The PDK used here is IHP SG13G2 with a modified .lib file: the timing, capacitance and power values were changed, while the .lef, .gds and wire RC files are unchanged. All results below are for the modified .lib, and differ from what the original PDK gives.

<file path="src/rtl/nmcu_pkg.sv">
// Shared types and constants for the nmcu tile scheduler and the nmcu datapath.
package nmcu_pkg;

  localparam int DIM_W = $clog2(15) + 1;

  typedef enum logic [2:0] {
    SCHED_IDLE      = 3'd0,
    SCHED_ISSUE     = 3'd1,
    SCHED_WAIT_DONE = 3'd2,
    SCHED_ADVANCE   = 3'd3,
    SCHED_FINISH    = 3'd4
  } sched_state_t;

  typedef enum logic [1:0] {
    LAYER_CONV   = 2'd0,
    LAYER_DWCONV = 2'd1,
    LAYER_POOL   = 2'd2,
    LAYER_FC     = 2'd3
  } layer_type_t;

endpackage

</file>
<file path="src/rtl/nmcu_addr_gen.sv">
// Incremental cone address generator: walks output pixels row-major and keeps
// row/column accumulators for the cone input and output addresses.
module nmcu_addr_gen
  import nmcu_pkg::*;
#(
  parameter int ADDR_WIDTH = 16,
  parameter int DW         = DIM_W
) (
  input  logic                  clk,
  input  logic                  rst,
  input  logic                  init,
  input  logic                  step,
  input  logic [ADDR_WIDTH-1:0] in_base,
  input  logic [ADDR_WIDTH-1:0] out_base,
  input  logic [3:0]            stride,
  input  logic [DW-1:0]         in_w,
  input  logic [DW-1:0]         out_w,
  input  logic [DW-1:0]         out_h,
  output logic [ADDR_WIDTH-1:0] in_addr,
  output logic [ADDR_WIDTH-1:0] out_addr,
  output logic                  last
);

  logic [DW-1:0]         ox;
  logic [DW-1:0]         oy;
  logic [ADDR_WIDTH-1:0] row_in;
  logic [ADDR_WIDTH-1:0] col_in;
  logic [ADDR_WIDTH-1:0] row_out;
  logic [ADDR_WIDTH-1:0] col_out;
  logic [ADDR_WIDTH-1:0] row_step;
  logic [ADDR_WIDTH-1:0] next_row_in;
  logic [ADDR_WIDTH-1:0] next_row_out;

  // stride*in_w built as a 4-term shift-and-add; only valid once config is latched
  always_comb begin
    row_step = '0;
    for (int i = 0; i < 4; i++) begin
      if (stride[i]) begin
        row_step = row_step + (ADDR_WIDTH'(in_w) << i);
      end
    end
  end

  assign next_row_in  = row_in + row_step;
  assign next_row_out = row_out + ADDR_WIDTH'(out_w);
  assign in_addr      = col_in;
  assign out_addr     = col_out;
  assign last         = (ox == out_w - DW'(1)) && (oy == out_h - DW'(1));

  always_ff @(posedge clk or posedge rst) begin
    if (rst) begin
      ox      <= '0;
      oy      <= '0;
      row_in  <= '0;
      col_in  <= '0;
      row_out <= '0;
      col_out <= '0;
    end else if (init) begin
      ox      <= '0;
      oy      <= '0;
      row_in  <= in_base;
      col_in  <= in_base;
      row_out <= out_base;
      col_out <= out_base;
    end else if (step) begin
      if (ox < out_w - DW'(1)) begin
        ox      <= ox + DW'(1);
        col_in  <= col_in + ADDR_WIDTH'(stride);
        col_out <= col_out + ADDR_WIDTH'(1);
      end else if (oy < out_h - DW'(1)) begin
        ox      <= '0;
        oy      <= oy + DW'(1);
        row_in  <= next_row_in;
        col_in  <= next_row_in;
        row_out <= next_row_out;
        col_out <= next_row_out;
      end
    end
  end

endmodule

</file>
<file path="src/rtl/nmcu_tile_scheduler.sv">
// Runs one nmcu once per output-pixel cone of a full feature map, issuing
// per-cone addresses and guarding each cone with a watchdog.
module nmcu_tile_scheduler
  import nmcu_pkg::*;
#(
  parameter int ADDR_WIDTH     = 16,
  parameter int MAX_INPUT_DIM  = 15,
  parameter int TIMEOUT_CYCLES = 65535,
  localparam int DW            = $clog2(MAX_INPUT_DIM) + 1
) (
  input  logic                  clk,
  input  logic                  rst,
  input  logic                  start,
  input  logic [ADDR_WIDTH-1:0] desc_addr,
  input  logic [ADDR_WIDTH-1:0] in_base,
  input  logic [ADDR_WIDTH-1:0] out_base,
  input  logic [DW-1:0]         full_in_w,
  input  logic [DW-1:0]         full_in_h,
  input  logic [DW-1:0]         full_out_w,
  input  logic [DW-1:0]         full_out_h,
  input  logic [3:0]            cone_stride,
  output logic                  busy,
  output logic                  done,
  output logic                  err,
  output logic [7:0]            tiles_done,
  output logic                  nmcu_start,
  input  logic                  nmcu_done,
  output logic [ADDR_WIDTH-1:0] nmcu_desc,
  output logic [ADDR_WIDTH-1:0] nmcu_input_addr,
  output logic [ADDR_WIDTH-1:0] nmcu_output_addr,
  output logic [DW-1:0]         nmcu_full_input_width,
  output logic [DW-1:0]         nmcu_full_input_height,
  output logic [DW-1:0]         nmcu_full_output_width,
  output logic [DW-1:0]         nmcu_full_output_height
);

  localparam logic [2:0] IDLE      = SCHED_IDLE;
  localparam logic [2:0] ISSUE     = SCHED_ISSUE;
  localparam logic [2:0] WAIT_DONE = SCHED_WAIT_DONE;
  localparam logic [2:0] ADVANCE   = SCHED_ADVANCE;
  localparam logic [2:0] FINISH    = SCHED_FINISH;

  localparam int WD_W = (TIMEOUT_CYCLES > 1) ? $clog2(TIMEOUT_CYCLES) : 1;
  localparam logic [WD_W-1:0] WD_LAST = WD_W'(TIMEOUT_CYCLES - 1);

  logic [2:0]            state;
  logic [WD_W-1:0]       wd_count;
  logic [3:0]            stride_q;
  logic                  gen_init;
  logic                  gen_step;
  logic                  gen_last;
  logic [ADDR_WIDTH-1:0] gen_in_addr;
  logic [ADDR_WIDTH-1:0] gen_out_addr;

  assign gen_init = (state == IDLE) && start;
  assign gen_step = (state == ADVANCE) && !gen_last;

  nmcu_addr_gen #(
    .ADDR_WIDTH (ADDR_WIDTH),
    .DW         (DW)
  ) u_addr_gen (
    .clk      (clk),
    .rst      (rst),
    .init     (gen_init),
    .step     (gen_step),
    .in_base  (in_base),
    .out_base (out_base),
    .stride   (stride_q),
    .in_w     (nmcu_full_input_width),
    .out_w    (nmcu_full_output_width),
    .out_h    (nmcu_full_output_height),
    .in_addr  (gen_in_addr),
    .out_addr (gen_out_addr),
    .last     (gen_last)
  );

  // Watchdog counts 0..TIMEOUT_CYCLES-1; the first WAIT_DONE cycle (count 0)
  // ignores nmcu_done because the nmcu needs a cycle to drop its old done.
  always_ff @(posedge clk or posedge rst) begin
    if (rst) begin
      state                   <= IDLE;
      wd_count                <= '0;
      stride_q                <= '0;
      busy                    <= 1'b0;
      done                    <= 1'b0;
      err                     <= 1'b0;
      tiles_done              <= '0;
      nmcu_start              <= 1'b0;
      nmcu_desc               <= '0;
      nmcu_input_addr         <= '0;
      nmcu_output_addr        <= '0;
      nmcu_full_input_width   <= '0;
      nmcu_full_input_height  <= '0;
      nmcu_full_output_width  <= '0;
      nmcu_full_output_height <= '0;
    end else begin
      nmcu_start <= 1'b0;
      done       <= 1'b0;
      case (state)
        IDLE: begin
          if (start) begin
            nmcu_desc               <= desc_addr;
            nmcu_full_input_width   <= full_in_w;
            nmcu_full_input_height  <= full_in_h;
            nmcu_full_output_width  <= full_out_w;
            nmcu_full_output_height <= full_out_h;
            stride_q                <= cone_stride;
            err                     <= 1'b0;
            tiles_done              <= '0;
            busy                    <= 1'b1;
            state <= ((full_out_w == '0) || (full_out_h == '0)) ? FINISH : ISSUE;
          end
        end
        ISSUE: begin
          nmcu_input_addr  <= gen_in_addr;
          nmcu_output_addr <= gen_out_addr;
          nmcu_start       <= 1'b1;
          wd_count         <= '0;
          state            <= WAIT_DONE;
        end
        WAIT_DONE: begin
          if ((wd_count != '0) && nmcu_done) begin
            if (tiles_done != 8'hFF) begin
              tiles_done <= tiles_done + 8'd1;
            end
            state <= ADVANCE;
          end else if (wd_count == WD_LAST) begin
            err   <= 1'b1;
            state <= FINISH;
          end else begin
            wd_count <= wd_count + WD_W'(1);
          end
        end
        ADVANCE: begin
          state <= gen_last ? FINISH : ISSUE;
        end
        FINISH: begin
          done  <= 1'b1;
          busy  <= 1'b0;
          state <= IDLE;
        end
        default: begin
          state <= IDLE;
        end
      endcase
    end
  end

endmodule

</file>
<file path="config.mk">
export PLATFORM = ihp-sg13g2
export DESIGN_NAME = nmcu_tile_scheduler
export DESIGN_NICKNAME = d
export VERILOG_FILES = /design/src/rtl/nmcu_pkg.sv /design/src/rtl/nmcu_addr_gen.sv /design/src/rtl/nmcu_tile_scheduler.sv
export SDC_FILE = /design/constraint.sdc
export NUM_CORES = 1
export LEC_CHECK = 0
export BUFFER_PORTS_ARGS = -buffer_cell sg13g2_buf_2
export CAP_MARGIN = 20
export CORE_ASPECT_RATIO = 0.8
export CORE_UTILIZATION = 35
export DETAILED_ROUTE_END_ITERATION = 6
export LIB_FILES = /design/modified/sg13g2_stdcell_typ_1p20V_25C.lib
export PLACE_DENSITY = 0.59
export SYNTH_ARGS = -nofsm -noshare
export SYNTH_HDL_FRONTEND = slang
export SYNTH_SLANG_ARGS = --single-unit
</file>
<file path="constraint.sdc">
create_clock -name clk -period 3.4 [get_ports clk]
set_input_delay 0 -clock clk [delete_from_list [all_inputs] [get_ports clk]]
set_output_delay 0 -clock clk [all_outputs]
set_load 0.01 [all_outputs]
</file>
<file path="ihp-sg13g2_excerpts/config.mk">
# From ihp-sg13g2/config.mk (excerpt)
# The design's config.mk overrides what is set with ?=.
export DONT_USE_CELLS += \
sg13g2_lgcp_1 \
sg13g2_sighold \
sg13g2_slgcp_1 \
sg13g2_dfrbp_2
export IO_PLACER_V ?= Metal2
export IO_PLACER_H ?= Metal3
export CORE_MARGIN ?= 17.5
export PLACE_DENSITY ?= 0.65
export MIN_ROUTING_LAYER    ?= Metal2
export MAX_ROUTING_LAYER    ?= Metal5
</file>
<file path="ihp-sg13g2_excerpts/tech.lef">
# From ihp-sg13g2/lef/sg13g2_tech.lef (excerpt)
LAYER Metal1
  TYPE ROUTING ;
  DIRECTION HORIZONTAL ;
  PITCH 0.42 ;
  WIDTH 0.16 ;
END Metal1
LAYER Metal2
  TYPE ROUTING ;
  DIRECTION VERTICAL ;
  PITCH 0.48 ;
  WIDTH 0.20 ;
END Metal2
LAYER Metal3
  TYPE ROUTING ;
  DIRECTION HORIZONTAL ;
  PITCH 0.42 ;
  WIDTH 0.20 ;
END Metal3
LAYER Metal4
  TYPE ROUTING ;
  DIRECTION VERTICAL ;
  PITCH 0.48 ;
  WIDTH 0.20 ;
END Metal4
LAYER Metal5
  TYPE ROUTING ;
  DIRECTION HORIZONTAL ;
  PITCH 0.42 ;
  WIDTH 0.20 ;
END Metal5
# From ihp-sg13g2/lef/sg13g2_stdcell.lef (excerpt)
SITE CoreSite
  CLASS CORE ;
  SIZE 0.48 BY 3.78 ;
END CoreSite
</file>
<file path="ihp-sg13g2_excerpts/setRC.tcl">
# From ihp-sg13g2/setRC.tcl (excerpt)
# kohm/um and pF/um, for estimates until the routed wires are extracted.
set_layer_rc -layer Metal2 -resistance 2.53519E-03 -capacitance 1.69121E-04
set_layer_rc -layer Metal3 -resistance 1.54329E-03 -capacitance 1.82832E-04
set_layer_rc -layer Metal4 -resistance 6.31424E-04 -capacitance 1.66454E-04
set_layer_rc -layer Metal5 -resistance 6.84051E-04 -capacitance 8.57431E-05
set_wire_rc -signal -resistance 2.07259E-03 -capacitance 1.73072E-04
set_wire_rc -clock -resistance 2.48603E-03 -capacitance 1.44812E-04
</file>
<file path="ihp-sg13g2_excerpts/modified/cells.lib">
/* modified .lib (not the original values) */
/* An excerpt, not the whole library; the values are the modified ones that the flow read. Cells:
   for some kinds of gate, the type with the most instances after synthesis of the first run. It
   also covers part of the worst setup path after synthesis of the first run. Delay tables are given
   for some arcs of that path, cut to the rows and columns near its slews and loads. Of an arc's
   conditions, only those that set its delay on the path are kept. The other tables are samples, cut
   to their first index points. Everything else is left out. */
/* /design/modified/sg13g2_stdcell_typ_1p20V_25C.lib (modified) */
library (sg13g2_stdcell_typ_1p20V_25C) {
  delay_model : table_lookup;
  capacitive_load_unit (1,pf);
  leakage_power_unit : "1pW";
  time_unit : "1ns";
  voltage_unit : "1V";
  nom_voltage : 1.2;
  power_lut_template (POWER_7x7ds1) {
    variable_1 : input_transition_time;
    variable_2 : total_output_net_capacitance;
  }
  lu_table_template (TIMING_DELAY_7x7ds1) {
    variable_1 : input_net_transition;
    variable_2 : total_output_net_capacitance;
  }
  power_lut_template (passive_POWER_7x1ds1) {
    variable_1 : input_transition_time;
  }
  cell (sg13g2_a21o_1) {
    area : 12.7008;
    pin (X) {
      direction : "output";
      function : "((A1*A2)+B1)";
      timing () {
        related_pin : "A2";
        timing_sense : positive_unate;
        timing_type : combinational;
        when : "!B1";
        cell_fall (TIMING_DELAY_7x7ds1) {
          index_1 ("0.0186, 0.0966");
          index_2 ("0.001, 0.0234");
          values ( \
            "0.0593263, 0.0973695", \
            "0.0777644, 0.116196" \
          );
        }
      }
    }
    pin (A1) {
      direction : "input";
      capacitance : 0.00236429;
    }
    pin (A2) {
      direction : "input";
      capacitance : 0.00244239;
    }
    pin (B1) {
      direction : "input";
      capacitance : 0.00228952;
    }
  }
  cell (sg13g2_a21oi_1) {
    area : 9.072;
    cell_leakage_power : 114.477;
    pin (Y) {
      direction : "output";
      function : "!((A1*A2)+B1)";
    }
    pin (A1) {
      direction : "input";
      capacitance : 0.00262211;
    }
    pin (A2) {
      direction : "input";
      capacitance : 0.00265306;
    }
    pin (B1) {
      direction : "input";
      capacitance : 0.00250411;
    }
  }
  cell (sg13g2_and2_1) {
    area : 9.072;
    cell_leakage_power : 151.371;
    pin (X) {
      direction : "output";
      function : "(A*B)";
      timing () {
        related_pin : "B";
        timing_sense : positive_unate;
        timing_type : combinational;
        cell_rise (TIMING_DELAY_7x7ds1) {
          index_1 ("0.0186, 0.0966");
          index_2 ("0.001, 0.0234, 0.039");
          values ( \
            "0.0744076, 0.146692, 0.192462", \
            "0.106871, 0.179985, 0.225813" \
          );
        }
      }
    }
    pin (A) {
      direction : "input";
      capacitance : 0.00236458;
    }
    pin (B) {
      direction : "input";
      capacitance : 0.00235859;
    }
  }
  cell (sg13g2_buf_1) {
    area : 7.2576;
    cell_leakage_power : 134.587;
    pin (X) {
      direction : "output";
      function : "A";
    }
    pin (A) {
      direction : "input";
      capacitance : 0.00169754;
    }
  }
  cell (sg13g2_buf_4) {
    area : 14.5152;
    pin (X) {
      direction : "output";
      function : "A";
      timing () {
        related_pin : "A";
        timing_sense : positive_unate;
        timing_type : combinational;
        cell_rise (TIMING_DELAY_7x7ds1) {
          index_1 ("0.0186, 0.0966, 0.174");
          index_2 ("0.001, 0.0936, 0.156");
          values ( \
            "0.0701541, 0.145007, 0.188589", \
            "0.111436, 0.18746, 0.230816", \
            "0.140648, 0.219121, 0.262308" \
          );
        }
      }
    }
    pin (A) {
      direction : "input";
      capacitance : 0.00277661;
    }
  }
  cell (sg13g2_dfrbpq_1) {
    area : 48.9888;
    cell_leakage_power : 423.728;
    pin (Q) {
      direction : "output";
      function : "IQ";
      timing () {
        related_pin : "CLK";
        timing_sense : non_unate;
        timing_type : rising_edge;
        cell_rise (TIMING_DELAY_7x7ds1) {
          index_1 ("0.0186, 0.0966");
          index_2 ("0.001, 0.0234");
          values ( \
            "0.151623, 0.214909", \
            "0.188067, 0.251911" \
          );
        }
      }
    }
    pin (CLK) {
      direction : "input";
      capacitance : 0.00318513;
      internal_power () {
        rise_power (passive_POWER_7x1ds1) {
          index_1 ("0.0186, 0.0966, 0.174");
          values ( \
            "0.0150236, 0.0144983, 0.0145342" \
          );
        }
      }
    }
    pin (D) {
      direction : "input";
      capacitance : 0.00163256;
    }
    pin (RESET_B) {
      direction : "input";
      capacitance : 0.00584966;
    }
    ff (IQ,IQN) {
      clear : "RESET_B'";
      clocked_on : "CLK";
      next_state : "D";
    }
  }
  cell (sg13g2_inv_1) {
    area : 5.4432;
    cell_leakage_power : 67.4134;
    pin (Y) {
      direction : "output";
      function : "!(A)";
      timing () {
        related_pin : "A";
        timing_sense : negative_unate;
        timing_type : combinational;
        cell_rise (TIMING_DELAY_7x7ds1) {
          index_1 ("0.0186, 0.0966, 0.174");
          index_2 ("0.001, 0.0234, 0.039");
          values ( \
            "0.0148066, 0.0611258, 0.0922586", \
            "0.02868, 0.0917129, 0.124086", \
            "0.0356107, 0.115942, 0.152091" \
          );
        }
      }
    }
    pin (A) {
      direction : "input";
      capacitance : 0.00295347;
    }
  }
  cell (sg13g2_mux2_1) {
    area : 18.144;
    cell_leakage_power : 335.021;
    pin (X) {
      direction : "output";
      function : "(!S*A0)+(S*A1)";
      timing () {
        related_pin : "S";
        timing_sense : negative_unate;
        timing_type : combinational;
        when : "(A0 * !A1)";
        cell_fall (TIMING_DELAY_7x7ds1) {
          index_1 ("0.0186, 0.0966");
          index_2 ("0.001, 0.0234");
          values ( \
            "0.1095, 0.1617", \
            "0.135874, 0.188018" \
          );
        }
      }
      internal_power () {
        related_pin : "S";
        rise_power (POWER_7x7ds1) {
          index_1 ("0.0186, 0.0966, 0.174");
          index_2 ("0.001, 0.0234");
          values ( \
            "0.00789679, 0.00822791", \
            "0.00781732, 0.00813166", \
            "0.00779018, 0.00804292" \
          );
        }
      }
    }
    pin (A0) {
      direction : "input";
      capacitance : 0.00308641;
    }
    pin (A1) {
      direction : "input";
      capacitance : 0.00320192;
    }
    pin (S) {
      direction : "input";
      capacitance : 0.00560584;
    }
  }
  cell (sg13g2_nand2_1) {
    area : 7.2576;
    cell_leakage_power : 73.9335;
    pin (Y) {
      direction : "output";
      function : "!(A*B)";
    }
    pin (A) {
      direction : "input";
      capacitance : 0.00239532;
    }
    pin (B) {
      direction : "input";
      capacitance : 0.00247184;
    }
  }
  cell (sg13g2_nand3_1) {
    area : 9.072;
    pin (Y) {
      direction : "output";
      function : "!(A*B*C)";
      timing () {
        related_pin : "C";
        timing_sense : negative_unate;
        timing_type : combinational;
        cell_fall (TIMING_DELAY_7x7ds1) {
          index_1 ("0.0186, 0.0966");
          index_2 ("0.001, 0.0234");
          values ( \
            "0.0348622, 0.117433", \
            "0.0505647, 0.136495" \
          );
        }
      }
    }
    pin (A) {
      direction : "input";
      capacitance : 0.00239021;
    }
    pin (B) {
      direction : "input";
      capacitance : 0.00249788;
    }
    pin (C) {
      direction : "input";
      capacitance : 0.00247271;
    }
  }
  cell (sg13g2_nor2_1) {
    area : 7.2576;
    cell_leakage_power : 120.239;
    pin (Y) {
      direction : "output";
      function : "!(A+B)";
    }
    pin (A) {
      direction : "input";
      capacitance : 0.00270621;
    }
    pin (B) {
      direction : "input";
      capacitance : 0.00259796;
    }
  }
  cell (sg13g2_nor3_2) {
    area : 16.3296;
    pin (Y) {
      direction : "output";
      function : "!(A+B+C)";
      timing () {
        related_pin : "B";
        timing_sense : negative_unate;
        timing_type : combinational;
        cell_rise (TIMING_DELAY_7x7ds1) {
          index_1 ("0.0186, 0.0966, 0.174");
          index_2 ("0.001, 0.0468, 0.078");
          values ( \
            "0.0595217, 0.247843, 0.374113", \
            "0.0821041, 0.274609, 0.401378", \
            "0.0955006, 0.298701, 0.425712" \
          );
        }
      }
    }
    pin (A) {
      direction : "input";
      capacitance : 0.00512612;
    }
    pin (B) {
      direction : "input";
      capacitance : 0.0051191;
    }
    pin (C) {
      direction : "input";
      capacitance : 0.00495895;
    }
  }
  cell (sg13g2_o21ai_1) {
    area : 9.072;
    cell_leakage_power : 93.7136;
    pin (Y) {
      direction : "output";
      function : "!((A1+A2)*B1)";
      timing () {
        related_pin : "A1";
        timing_sense : negative_unate;
        timing_type : combinational;
        cell_rise (TIMING_DELAY_7x7ds1) {
          index_1 ("0.0186, 0.0966");
          index_2 ("0.001, 0.0234");
          values ( \
            "0.0387681, 0.129704", \
            "0.055302, 0.148499" \
          );
        }
      }
      internal_power () {
        related_pin : "B1";
        rise_power (POWER_7x7ds1) {
          index_1 ("0.0186, 0.0966");
          index_2 ("0.001, 0.0234");
          values ( \
            "0.00255469, 0.00332939", \
            "0.00232333, 0.00297335" \
          );
        }
      }
    }
    pin (A1) {
      direction : "input";
      capacitance : 0.00330412;
    }
    pin (A2) {
      direction : "input";
      capacitance : 0.00327379;
    }
    pin (B1) {
      direction : "input";
      capacitance : 0.00314544;
    }
  }
  cell (sg13g2_or2_1) {
    area : 9.072;
    cell_leakage_power : 127.533;
    pin (X) {
      direction : "output";
      function : "(A+B)";
      timing () {
        related_pin : "A";
        timing_sense : positive_unate;
        timing_type : combinational;
        cell_rise (TIMING_DELAY_7x7ds1) {
          index_1 ("0.0186, 0.0966");
          index_2 ("0.001, 0.0234");
          values ( \
            "0.0326927, 0.0709578", \
            "0.0542476, 0.0928162" \
          );
        }
      }
    }
    pin (A) {
      direction : "input";
      capacitance : 0.00209844;
    }
    pin (B) {
      direction : "input";
      capacitance : 0.00195255;
    }
  }
  cell (sg13g2_xnor2_1) {
    area : 14.5152;
    cell_leakage_power : 200.61;
    pin (Y) {
      direction : "output";
      function : "!(A^B)";
      timing () {
        related_pin : "A";
        timing_sense : non_unate;
        timing_type : combinational;
        cell_fall (TIMING_DELAY_7x7ds1) {
          index_1 ("0.0186, 0.0966, 0.174");
          index_2 ("0.001, 0.0234");
          values ( \
            "0.0387557, 0.114964", \
            "0.0617252, 0.144426", \
            "0.0767534, 0.169926" \
          );
        }
      }
    }
    pin (A) {
      direction : "input";
      capacitance : 0.00567801;
    }
    pin (B) {
      direction : "input";
      capacitance : 0.00513919;
    }
  }
}
</file>
The following results are with the modified .lib, not the original.
# Use of the excerpt's cells after synthesis of the first run
[synth_cell_usage] cell="o21ai_1" n=188 area_um2=1705.5
[synth_cell_usage] cell="dfrbpq_1" n=177 area_um2=8671.0
[synth_cell_usage] cell="buf_1" n=136 area_um2=987.0
[synth_cell_usage] cell="nor2_1" n=129 area_um2=936.2
[synth_cell_usage] cell="nand2_1" n=115 area_um2=834.6
[synth_cell_usage] cell="a21oi_1" n=106 area_um2=961.6
[synth_cell_usage] cell="mux2_1" n=83 area_um2=1506.0
[synth_cell_usage] cell="xnor2_1" n=51 area_um2=740.3
[synth_cell_usage] cell="inv_1" n=51 area_um2=277.6
[synth_cell_usage] cell="nand3_1" n=42 area_um2=381.0
[synth_cell_usage] cell="and2_1" n=33 area_um2=299.4
[synth_cell_usage] cell="a21o_1" n=24 area_um2=304.8
[synth_cell_usage] cell="or2_1" n=13 area_um2=117.9
[synth_cell_usage] cell="buf_4" n=10 area_um2=145.2
[synth_cell_usage] cell="nor3_2" n=3 area_um2=49.0
[synth_cell_usage] cell="types not in the excerpt (20)" n=268 area_um2=3237.8
[synth_cell_usage] cell="all cells" n=1429 area_um2=21155.0

# Cell delays on the worst setup path before layout of the first run
# Ideal clock, no wire load.
[synth_path_start] path_type="register to register" launch_clk_at_ns=0.0000
[synth_arcs] cell="dfrbpq_1" pins="CLK -> Q" edges="rise -> rise" input_transition_ns=0.0000 load_pF=0.0230 cell_delay_ns=0.2050
[synth_arcs] cell="buf_16" pins="A -> X" edges="rise -> rise" input_transition_ns=0.0986 load_pF=0.0251 cell_delay_ns=0.0981
[synth_arcs] cell="and2_1" pins="B -> X" edges="rise -> rise" input_transition_ns=0.0238 load_pF=0.0065 cell_delay_ns=0.0944
[synth_arcs] cell="buf_8" pins="A -> X" edges="rise -> rise" input_transition_ns=0.0429 load_pF=0.0220 cell_delay_ns=0.0752
[synth_arcs] cell="xnor2_1" pins="A -> Y" edges="rise -> fall" input_transition_ns=0.0254 load_pF=0.0026 cell_delay_ns=0.0461
[synth_arcs] cell="a221oi_1" pins="B1 -> Y" edges="fall -> rise" input_transition_ns=0.0303 load_pF=0.0049 cell_delay_ns=0.0794
[synth_arcs] cell="nand3_1" pins="C -> Y" edges="rise -> fall" input_transition_ns=0.0772 load_pF=0.0027 cell_delay_ns=0.0530
[synth_arcs] cell="buf_4" pins="A -> X" edges="fall -> fall" input_transition_ns=0.0363 load_pF=0.0145 cell_delay_ns=0.0795
[synth_arcs] cell="and2_1" pins="A -> X" edges="fall -> fall" input_transition_ns=0.0266 load_pF=0.0027 cell_delay_ns=0.0672
[synth_arcs] cell="buf_4" pins="A -> X" edges="fall -> fall" input_transition_ns=0.0216 load_pF=0.0162 cell_delay_ns=0.0737
[synth_arcs] cell="a21o_1" pins="A2 -> X" edges="fall -> fall" input_transition_ns=0.0273 load_pF=0.0026 cell_delay_ns=0.0641
[synth_arcs] cell="a221oi_1" pins="B2 -> Y" edges="fall -> rise" input_transition_ns=0.0156 load_pF=0.0065 cell_delay_ns=0.0918
[synth_arcs] cell="buf_8" pins="A -> X" edges="rise -> rise" input_transition_ns=0.0888 load_pF=0.0198 cell_delay_ns=0.0964
[synth_arcs] cell="and2_1" pins="B -> X" edges="rise -> rise" input_transition_ns=0.0264 load_pF=0.0029 cell_delay_ns=0.0838
[synth_arcs] cell="buf_4" pins="A -> X" edges="rise -> rise" input_transition_ns=0.0280 load_pF=0.0117 cell_delay_ns=0.0838
[synth_arcs] cell="a221oi_1" pins="A1 -> Y" edges="rise -> fall" input_transition_ns=0.0294 load_pF=0.0027 cell_delay_ns=0.0376
[synth_arcs] cell="buf_4" pins="A -> X" edges="fall -> fall" input_transition_ns=0.0385 load_pF=0.0134 cell_delay_ns=0.0799
[synth_arcs] cell="a22oi_1" pins="A2 -> Y" edges="fall -> rise" input_transition_ns=0.0258 load_pF=0.0079 cell_delay_ns=0.0618
[synth_arcs] cell="a22oi_1" pins="A2 -> Y" edges="rise -> fall" input_transition_ns=0.0633 load_pF=0.0063 cell_delay_ns=0.0526
[synth_arcs] cell="buf_8" pins="A -> X" edges="fall -> fall" input_transition_ns=0.0392 load_pF=0.0181 cell_delay_ns=0.0781
[synth_arcs] cell="o21ai_1" pins="A1 -> Y" edges="fall -> rise" input_transition_ns=0.0229 load_pF=0.0113 cell_delay_ns=0.0816
[synth_arcs] cell="mux2_1" pins="S -> X" edges="rise -> fall" input_transition_ns=0.0868 load_pF=0.0051 cell_delay_ns=0.1422
[synth_arcs] cell="nor3_2" pins="B -> Y" edges="fall -> rise" input_transition_ns=0.0326 load_pF=0.0016 cell_delay_ns=0.0662
[synth_capture] arrival_time_ns=1.8911 t_required_ns=3.2798 slack_ns=1.3887

The following results are with the modified .lib, not the original.
==> impl_results.md, run 1 <==
- DIE HEIGHT: 255 µm
- CTS tree: built
- Final setup viols: 0
- Grt ovf: 0
- Mean Syn Cell Area: 14.8 µm²
- Max-Cap Viols: 0
- DPL Wire Length: about 36 mm
- Post-synth top area cell: dfrbpq_1
- Core box area: 59200 µm²
- CP Data Arrival Time: 2.63 ns
- Max-fanout violation count: 1
- Clock sink count: 177
- First-pass DRT Iterations: 4
- RSZ-0062 raised after global routing: false
- Hold Vio Cnt, Final: 0
- Wl on Metal2: 23.8 mm
- Antenna violations before repair: 0
- Worst hold path class: input port to flip-flop
- Failing checks: fanout limit
- # nets final: between 1500 and 2000
- Max clock buf depth: 3
- Slowest CP cell: a221oi_1
- WS Path Type: flip-flop to flip-flop
- Period utilization: around 70%
- Power Density: 514 nW/µm²
- Latest clock arrival within the worst-skew pair: 0.34 ns
- Final Critical Period: between 2 and 2.5 ns
- Layout cell share with drive strength beyond 1: 12.7%
- Yosys cell types: 35
- Final RePlAce weighted congestion: 0.543
- Post-Syn Area: 21200 µm²
- Worst setup margin: 1.01 ns
- Max Freq: 418 MHz
- Max-slew violations: 0
- Wire per inst: between 20 and 30 µm
- Largest net degree at the start of global routing: 17
- Worst Skew: 0.00568 ns
- Initial core utilization: a little over a third
- CP Capture Type: flip-flop
- Area contributors post-synth: dfrbpq_1 (41%), o21ai_1 (8.1%), mux2_1 (7.1%)
- # Taps: 0
- Worst vdd ir: 0.0106 V
- Leakage: approximately 2000 nW
- Via count: about 11000
- Vias in the first global route: roughly 11000
- GRT Total Usage: 7.88%
- Vias per Instance: around 6.4
- Antenna viol nets, final: 0
- Worst slew margin: ~83%
- Cell Rows: 57
- Synthesis-to-layout area growth: 17.2%
- CP Max Fanout: 8
- Setup crit start kind: flip-flop
- Worst EP required: 3.63 ns
- Outcome: finished, violations left
- Tightest Pin Transition: 0.433 ns
- Yosys reg bits: 177
- Setup total negative slack: 0 ns
- Cts bufs inserted: 49
- Ant diodes: 0
- Worst path cell trace: buf_1 > inv_2 > buf_1 > a221oi_1 > a221oi_1 > xor2_1 > and2_2 > a21o_1 > a221oi_1 > and2_1 > a221oi_1 > a22oi_1 > a22oi_1 > nor2_2 > mux2_1 > a21o_1
- Setup Buffers After CTS: 0
- IO Pins: between 150 and 200
- Most frequent CP cell: a221oi_1
- First-pass GRT wire length: 75.2 mm
- Worst slack, placed: 1.08 ns
- Mapped Cells: 1429
- Commonest non-fill, non-tap cell in the layout: o21ai_1
- Number of synthesis warnings: 1
- Max stage delay on crit path: 0.23 ns
- WL final: 47.6 mm
- H-tree Lvls: 5
- Post-Syn Nets: 1505
- DR WL Metal3: 22.4 mm
- Post-synth top area share: between 40 and 50%
- DRC Markers: 0
- Metal4 wire length: ~1.4 mm
- Commonest cells after routing, fill and taps aside: o21ai_1 (188), dfrbpq_1 (177), buf_2 (156)
- Iteration-0 DRC Markers: around 590
- Area of the die: 79000 µm²
- Cts repair resizes: 0
- I/O Buffers: 155
- Setup slack, reg-to-reg: 1.01 ns
- Final Util: about two fifths
- Clk slew on worst S/H paths: 0.03 ns
- DIE WIDTH: 310 µm
- CTS Root Cell: buf_8
- Post-synthesis sequential area ratio: 41.0%
layout make-up:
class,instances,area (µm²)
Clock buffer,49,1500
Clock inverter,15,81.6
Fill cell,3657,34400
Inverter,52,285
Multi-Input combinational cell,1032,10700
Sequential cell,177,8670
Timing Repair Buffer,358,3560
critical path, delay by kind of cell (launching register included):
family	cells	cell delay, ns
simple gates	3	0.51
mux	1	0.16
buf+inv	3	0.38
compound gates	8	0.84
flops	1	0.22
xor+xnor	1	0.17
state kept, by name, summed over array words and instances (netlist names), 3 cells and up:
register                 flops
nmcu_desc                   16
nmcu_input_addr             16
nmcu_output_addr            16
u_addr_gen.in_addr          16
u_addr_gen.out_addr         16
u_addr_gen.row_in           16
u_addr_gen.row_out          16
wd_count                    16
tiles_done                   8
nmcu_full_input_height       5
nmcu_full_input_width        5
nmcu_full_output_height      5
nmcu_full_output_width       5
u_addr_gen.ox                5
u_addr_gen.oy                5
stride_q                     4
state                        3
per-stage QoR:
step | power (W) | std cells | hold WS [ns] | cell area, µm²
3_5_place_dp | 0.0103 | 1544 | 0.130 | 22000
4_1_cts | 0.0128 | 1683 | 0.116 | 24800
5_1_grt | 0.0134 | 1683 | 0.123 | 24800
2_1_floorplan | 0.00938 | 1429 | 0.0677 | 21200
6_report | 0.0127 | 1683 | 0.153 | 24800
3_3_place_gp | 0.0102 | 1544 | 0.128 | 22000
metal layers:
metal	vias to the layer above	global-route usage [%]	part of all wire, %
Metal5	-	0	0
Metal4	0	0.135	2.9
Metal3	244	13.4	47
Metal2	4946	18.5	50
Metal1	5515	-	-
Yosys cell counts, drive strengths merged:
master  count
nor3       29
or4         5
nor2b      15
o21ai     188
or3         5
mux2       83
and2       34
inv        52
nor2      131
and4        7
xor2       29
and3       20
a221oi     23
xnor2      51
a22oi      25
dfrbpq    177
nand4      26
buf       168
nand2     115
nand2b     32
a21oi     106
nand3      42
nor4       14
or2        13
nand3b     15
a21o       24
cell families (layout without fill, tap and decap cells):
kind of cell	Yosys count	after routing	synth area share [%]
simple gates	503	503	21.0
flops	177	177	41.0
xor+xnor	80	80	5.49
compound gates	366	366	16.9
buf+inv	220	474	8.50
mux	83	83	7.12
final timing paths:
check                                            from                    endpoint  cells after the start
hold / removal                           full_in_w[1]    nmcu_full_input_width[1]                      4
max in group asynchronous                         rst  nmcu_full_output_height[1]                      7
setup reg to reg             nmcu_full_input_width[2]      u_addr_gen.in_addr[11]                     16
min in group asynchronous                         rst   nmcu_full_input_height[4]                      3
hold reg to reg            nmcu_full_output_height[0]  nmcu_full_output_height[0]                      2
setup / recovery             nmcu_full_input_width[2]      u_addr_gen.in_addr[11]                     16
power by group:
| part | switching [W] | internal [W] | total (W) |
|---|---|---|---|
| sequential | 0.000499 | 0.00537 | 0.00587 |
| combinational | 0.00237 | 0.00214 | 0.00451 |
| clock | 0.000689 | 0.00166 | 0.00236 |
| total | 0.00356 | 0.00917 | 0.0127 |
repair_timing:
action	in CTS	in global routing
hold buffers	75	0
setup endpoints to repair	0	0
endpoints found under the hold margin	109	0
Note: power is estimated with default switching activity, not from simulation.
==> run 2: changes to the inputs <==
--- a/config.mk
+++ b/config.mk
@@ -11,7 +11,7 @@
 export CORE_UTILIZATION = 35
 export DETAILED_ROUTE_END_ITERATION = 6
 export LIB_FILES = /design/modified/sg13g2_stdcell_typ_1p20V_25C.lib
-export PLACE_DENSITY = 0.59
+export PLACE_DENSITY = 0.61
 export SYNTH_ARGS = -nofsm -noshare
 export SYNTH_HDL_FRONTEND = slang
 export SYNTH_SLANG_ARGS = --single-unit
==> constraint.sdc (replaced) <==
create_clock -name clk -period 2 [get_ports clk]
set_input_delay 0 -clock clk [delete_from_list [all_inputs] [get_ports clk]]
set_output_delay 0 -clock clk [all_outputs]
set_load 0.01 [all_outputs]
The following results are with the modified .lib, not the original.
==> run 2 against run 1 <==
Net effect:
- via count up 4.8%
- count of clock-buffer cells in the layout is the same
- clock power grew 72%
- global-route usage up 0.15 points
- sequential power is 70% higher
- combinational power grew 93%
- worst setup slack got worse by 0.99 ns
- wire length up 4.1%
- highest routed layer unchanged
- register-to-register slack got worse by 0.99 ns
- clock skew grew 0.0030 ns
- the run still ends with fanout limit unresolved
==> impl_results.md, run 2 (synthesis gave the netlist of run 1 again) <==
- WHS Path Cells: 4
- Leakage: 1950 nW
- CTS Root Cell: buf_8
- Worst slew margin: 80.9%
- Antenna violations before repair: 0
- DRC Markers: 0
- Worst Skew: 0.00869 ns
- Outcome: finished, violations left
- Max-Cap Viols: 0
- Wire per inst: 27.6 µm
- Hold Vio Cnt, Final: 0
- First-pass GRT wire length: 76.1 mm
- Max-fanout violation count: 1
- CP Capture Type: flip-flop
- Commonest non-fill, non-tap cell in the layout: buf_1
- Placed cells: 1617
- CP Data Arrival Time: 2.20 ns
- CP Max Fanout: 7
- Setup slack, reg-to-reg: between 0.015 and 0.02 ns
- Setup total negative slack: 0 ns
- Cell Rows: 57
- Antenna viol nets, final: 0
- Final hold slack: 0.153 ns
- Final setup viols: 0
- Non-Filler Instances: roughly 1800
- Worst Path Buf+Inv: 3
- Final Critical Period: 1.98 ns
- Worst hold endpoint: nmcu_full_input_width[2]
- Failing checks: fanout limit
- Worst R2R End: u_addr_gen.row_in[12]
- Layout cell share with drive strength beyond 1: 15.0%
- Worst vdd ir: between 0.02 and 0.025 V
- Vias per Instance: 6.26
- DIE HEIGHT: ~250 µm
- WL final: 49.5 mm
- Worst Hold Launch: full_in_w[2]
- H-tree Lvls: 5
- Worst hold path class: input port to flip-flop
- Most frequent CP cell: a221oi_1
- Setup crit start kind: flip-flop
- Final RePlAce weighted congestion: 0.546
- Max stage delay on crit path: 0.21 ns
- Core box area: just under 60000 µm²
- Latest clock arrival within the worst-skew pair: 0.34 ns
- Reg2reg path depth: 17
- I/O Buffers: 155
- DIE WIDTH: between 300 and 400 µm
- # Taps: 0
- RSZ-0062 raised after global routing: true
- Largest net degree at the start of global routing: 17
- Max-slew violations: 0
- GRT Total Usage: 8.03%
- Synthesis-to-layout area growth: 22.2%
- CTS tree: built
- Max clock buf depth: 3
- Worst path cell trace: and2_2 > a221oi_1 > a221oi_1 > xor2_1 > buf_2 > nand4_1 > a21oi_2 > a221oi_1 > buf_2 > and2_2 > a221oi_1 > a22oi_1 > a22oi_1 > nor2_2 > buf_1 > or2_1 > a221oi_1
- Clock sink count: 177
- Reg2Reg Launch Point: nmcu_full_input_width[0]
- Max Freq: 504 MHz
- Grt ovf: 0
- Top delay family on crit path: compound AO/OA/AOI/OAI gates
- Via count: 11218
- First-pass DRT Iterations: 5
- IO Pins: 156
- Slowest CP cell: dfrbpq_2
- Tightest Pin Transition: 0.478 ns
- Initial core utilization: 35.8%
- DPL Wire Length: 37.4 mm
- Clk slew on worst S/H paths: 0.03 ns
- Period utilization: 99.2%
- Commonest cells after routing, fill and taps aside: buf_1 (208), o21ai_1 (188), buf_2 (176)
- Iteration-0 DRC Markers: between 600 and 700
- # nets final: 1856
- WS Path Type: flip-flop to flip-flop
- Power Density: 880 nW/µm²
- Worst EP required: between 2 and 2.5 ns
- Cts bufs inserted: slightly below 50
- Ant diodes: 0
- Area of the die: a little under 80000 µm²
- Vias in the first global route: 11376
==> run 2: changes by cell type in the layout (fill, tap and decap cells not counted), moves of 3 or more <==
| cell | before | now |
|---|---|---|
| nor2_1 | 129 | 123 |
| a21oi_1 | 106 | 102 |
| and2_1 | 33 | 30 |
| nor2_2 | 2 | 8 |
| buf_1 | 127 | 208 |
| a21oi_2 | 0 | 4 |
| and2_2 | 1 | 4 |
| buf_2 | 156 | 176 |
| dfrbpq_2 | 0 | 6 |
| dfrbpq_1 | 177 | 171 |
| buf_8 | 33 | 41 |
==> run 2: metrics by stage <==
stage	utilization [%]	power [W]	instance area (µm²)	worst slack [ns]
floorplan	-	0.0159	21200	0.000518
global placement	38.1	0.0178	22500	0.0533
detailed placement	38.1	0.0179	22500	-0.0188
global route	43.7	0.0240	25900	-0.111
finish	43.7	0.0228	25900	0.0164
CTS	42.9	0.0222	25400	0.00213
==> run 2: layer usage <==
metal / wire length [µm] / up-vias / track usage (%)
Metal4: 1550 / 0 / 0.00542
Metal5: 0 / - / 0
Metal1: - / 5748 / -
Metal3: 22900 / 306 / 13.5
Metal2: 25100 / 5164 / 19.1
==> run 2: timing repair <==
item | 4_1_cts | 5_1_grt
setup buffers | 4 | 34
resized for setup | 4 | 47
hold buffers | 75 | 0
endpoints found under the hold margin | 111 | 0
setup endpoints to repair | 7 | 30
pin swaps | 2 | 41
==> run 2: power breakdown <==
group | switching [W] | total [W] | internal (W)
logic | 0.00429 | 0.00869 | 0.00441
registers | 0.000867 | 0.0100 | 0.00915
clock network | 0.00122 | 0.00405 | 0.00283
total | 0.00637 | 0.0228 | 0.0164
==> run 2: tightest hold or removal path: cells and delay by family <==
| kind | cells | cell delay [ns] |
|---|---|---|
| compound gates | 1 | 0.02 |
| buf+inv | 2 | 0.42 |
| simple gates | 1 | 0.02 |
==> run 2: worst max path at each step <==
| stage | from | end | slack [ns] | cells past startpoint |
|---|---|---|---|---|
| 2_1_floorplan | nmcu_full_input_width[0] | u_addr_gen.in_addr[14] | 0.0005 | 22 |
| 3_3_place_gp | stride_q[0] | u_addr_gen.in_addr[13] | 0.05 | 17 |
| 3_5_place_dp | nmcu_full_input_width[0] | u_addr_gen.in_addr[11] | -0.02 | 15 |
| 4_1_cts | nmcu_full_input_width[0] | u_addr_gen.in_addr[11] | 0.002 | 18 |
| 5_1_grt | nmcu_full_input_width[0] | u_addr_gen.row_in[12] | -0.11 | 17 |
| 6_report | nmcu_full_input_width[0] | u_addr_gen.row_in[12] | 0.02 | 17 |
==> run 2: area by class of cell <==
| cell class | instances | area, µm² |
|---|---|---|
| clock inverter | 15 | 81.6 |
| inverter | 52 | 288 |
| multi-input combinational | 1032 | 10800 |
| timing repair buffer | 468 | 4530 |
| fill | 3590 | 33300 |
| sequential | 177 | 8680 |
| clock buffer | 49 | 1500 |
==> run 3: changes to the inputs <==
--- a/config.mk
+++ b/config.mk
@@ -12,6 +12,8 @@
 export DETAILED_ROUTE_END_ITERATION = 6
 export LIB_FILES = /design/modified/sg13g2_stdcell_typ_1p20V_25C.lib
 export PLACE_DENSITY = 0.61
+export RECOVER_POWER = 100
+export SLEW_MARGIN = 20
 export SYNTH_ARGS = -nofsm -noshare
 export SYNTH_HDL_FRONTEND = slang
 export SYNTH_SLANG_ARGS = --single-unit
The following results are with the modified .lib, not the original.
==> run 3 against run 2 <==
Net effect:
- the flow still finishes with violations (fanout limit)
- non-clock buffer count did not move
- sequential power barely moved
- first-iteration DRC count fell by 3.8%
- wire length fell by 0.18%
- final area fell by 0.47%
- highest routed layer is now Metal5
- via count fell by 0.23%
- power fell by 0.62%
- utilization fell by 0.21 points
==> impl_results.md, run 3 (synthesis gave the netlist of run 1 again) <==
- Worst R2R End: u_addr_gen.row_in[12]
- H-tree Lvls: 5
- RSZ-0062 raised after global routing: true
- DIE WIDTH: 310 µm
- Iteration-0 DRC Markers: 611
- Area of the die: slightly below 80000 µm²
- Commonest non-fill, non-tap cell in the layout: buf_1
- Setup crit start kind: flip-flop
- Max stage delay on crit path: around 0.21 ns
- DIE HEIGHT: 255 µm
- Power Density: approximately 900 nW/µm²
- WS Path Type: flip-flop to flip-flop
- Via count: 11192
- Core box area: roughly 59000 µm²
- Wl on Metal2: 25.1 mm
- Most frequent CP cell: a221oi_1
- Max clock buf depth: 3
- Leakage: 1950 nW
- WHS Path Cells: 4
- GRT Total Usage: 8.03%
- Ant diodes: 0
- Clock sink count: 177
- Wire per inst: around 28 µm
- Vias in the first global route: around 11000
- CP Data Arrival Time: between 2 and 2.5 ns
- Worst vdd ir: around 0.023 V
- Max Freq: 504 MHz
- DPL Wire Length: 37.4 mm
- Vias per Instance: roughly 6.2
- Slowest CP cell: dfrbpq_2
- Setup slack, reg-to-reg: 0.01 ns
- Tightest Pin Transition: 0.485 ns
- Cts bufs inserted: just under 50
- Worst EP required: 2.21 ns
- I/O Buffers: 155
- First-pass GRT wire length: 76.1 mm
- Antenna viol nets, final: 0
- CP Capture Type: flip-flop
- Worst path cell trace: and2_2 > a221oi_1 > a221oi_1 > xor2_1 > buf_2 > nand4_1 > a21oi_2 > a221oi_1 > buf_2 > and2_2 > a221oi_1 > a22oi_1 > a22oi_1 > nor2_2 > buf_1 > or2_1 > a221oi_1
- Max-Cap Viols: 0
- Max-slew violations: 0
- Largest net degree at the start of global routing: 17
- # Taps: 0
- Synthesis-to-layout area growth: 21.6%
- Commonest cells after routing, fill and taps aside: buf_1 (274), o21ai_1 (188), dfrbpq_1 (171)
- Hold Vio Cnt, Final: 0
- DR WL Metal3: 22.9 mm
- Grt ovf: 0
- Final setup viols: 0
- Antenna violations before repair: 0
- CTS tree: built
- Failing checks: fanout limit
- Non-Filler Instances: 1793
- Initial core utilization: 35.8%
- Worst slack, placed: -0.0188 ns
- Metal4 wire length: 1.44 mm
- Worst hold endpoint: nmcu_full_input_width[2]
- CP Max Fanout: 7
- First-pass DRT Iterations: 5
- Layout cell share with drive strength beyond 1: between 10 and 15%
- Outcome: finished, violations left
- CTS Root Cell: buf_8
- Placed cells: 1617
- Max-fanout violation count: 1
- Final RePlAce weighted congestion: 0.546
- Worst Hold Launch: full_in_w[2]
- # nets final: 1856
- Latest clock arrival within the worst-skew pair: around 0.34 ns
- Reg2Reg Launch Point: nmcu_full_input_width[0]
- Clk slew on worst S/H paths: 0.03 ns
- WL final: 49.4 mm
- Reg2reg path depth: 17
- Worst hold path class: input port to flip-flop
- Worst Skew: 0.00952 ns
- Worst slew margin: approximately four fifths
- Cell Rows: 57
- DRC Markers: 0
- Worst setup margin: about 0.015 ns
- IO Pins: between 150 and 200
- Period utilization: 99.3%
- Final Critical Period: 1.99 ns
## run 3: cell types whose count changed in the layout (fill, tap and decap cells not counted)
| cell | previous run | this run |
|---|---|---|
| buf_2 | 176 | 110 |
| inv_2 | 3 | 2 |
| inv_1 | 64 | 65 |
| buf_1 | 208 | 274 |
## run 3: metrics by stage
step	utilization, %	power, W	TNS (ns)	hold WS [ns]	area, µm²
4_1_cts	42.9	0.0222	0	0.118	25400
3_3_place_gp	38.1	0.0178	0	0.129	22500
6_report	43.5	0.0226	0	0.151	25700
3_5_place_dp	38.1	0.0179	-0.0188	0.129	22500
5_1_grt	43.5	0.0238	-1.27	0.119	25700
2_1_floorplan	-	0.0159	0	0.0677	21200
## run 3: where the power goes
part | internal [W] | switching (W)
sequential | 0.00915 | 0.000858
combinational | 0.00428 | 0.00429
clock | 0.00283 | 0.00122
total | 0.0163 | 0.00636
## run 3: final cells by class
| type | count | area [µm²] |
|---|---|---|
| fill | 3616 | 33400 |
| multi-input combinational | 1032 | 10800 |
| sequential | 177 | 8680 |
| timing repair buffer | 468 | 4410 |
| clock buffer | 49 | 1500 |
| inverter | 52 | 287 |
| clock inverter | 15 | 81.6 |
## run 3: timing repair
item | 4_1_cts | 5_1_grt
setup buffers | 4 | 34
setup endpoints to repair | 7 | 30
hold buffers | 75 | 0
cloned | 0 | 0
gates resized for setup | 4 | 47
pin swaps | 2 | 41
endpoints found under the hold margin | 111 | 0
## run 3: worst max-delay path by stage
| stage | from | endpoint | cells past startpoint |
|---|---|---|---|
| 6_report | nmcu_full_input_width[0] | u_addr_gen.row_in[12] | 17 |
| 5_1_grt | nmcu_full_input_width[0] | u_addr_gen.row_in[12] | 17 |
| 4_1_cts | nmcu_full_input_width[0] | u_addr_gen.in_addr[11] | 18 |
| 3_5_place_dp | nmcu_full_input_width[0] | u_addr_gen.in_addr[11] | 15 |
| 3_3_place_gp | stride_q[0] | u_addr_gen.in_addr[13] | 17 |
| 2_1_floorplan | nmcu_full_input_width[0] | u_addr_gen.in_addr[14] | 22 |
## run 3: worst max-delay path, delay by kind of cell, from the launching register on
kind            cells  cell delay (ns)
buf+inv             3             0.29
simple gates        5             0.53
xor+xnor            1             0.13
flops               1             0.21
compound gates      8             0.69
## run 3: metal layers
layer   track usage [%]  share of wire [%]
Metal2             19.1                 51
Metal3             13.5                 46
Metal4          0.00542                2.9
Metal5                0              0.065
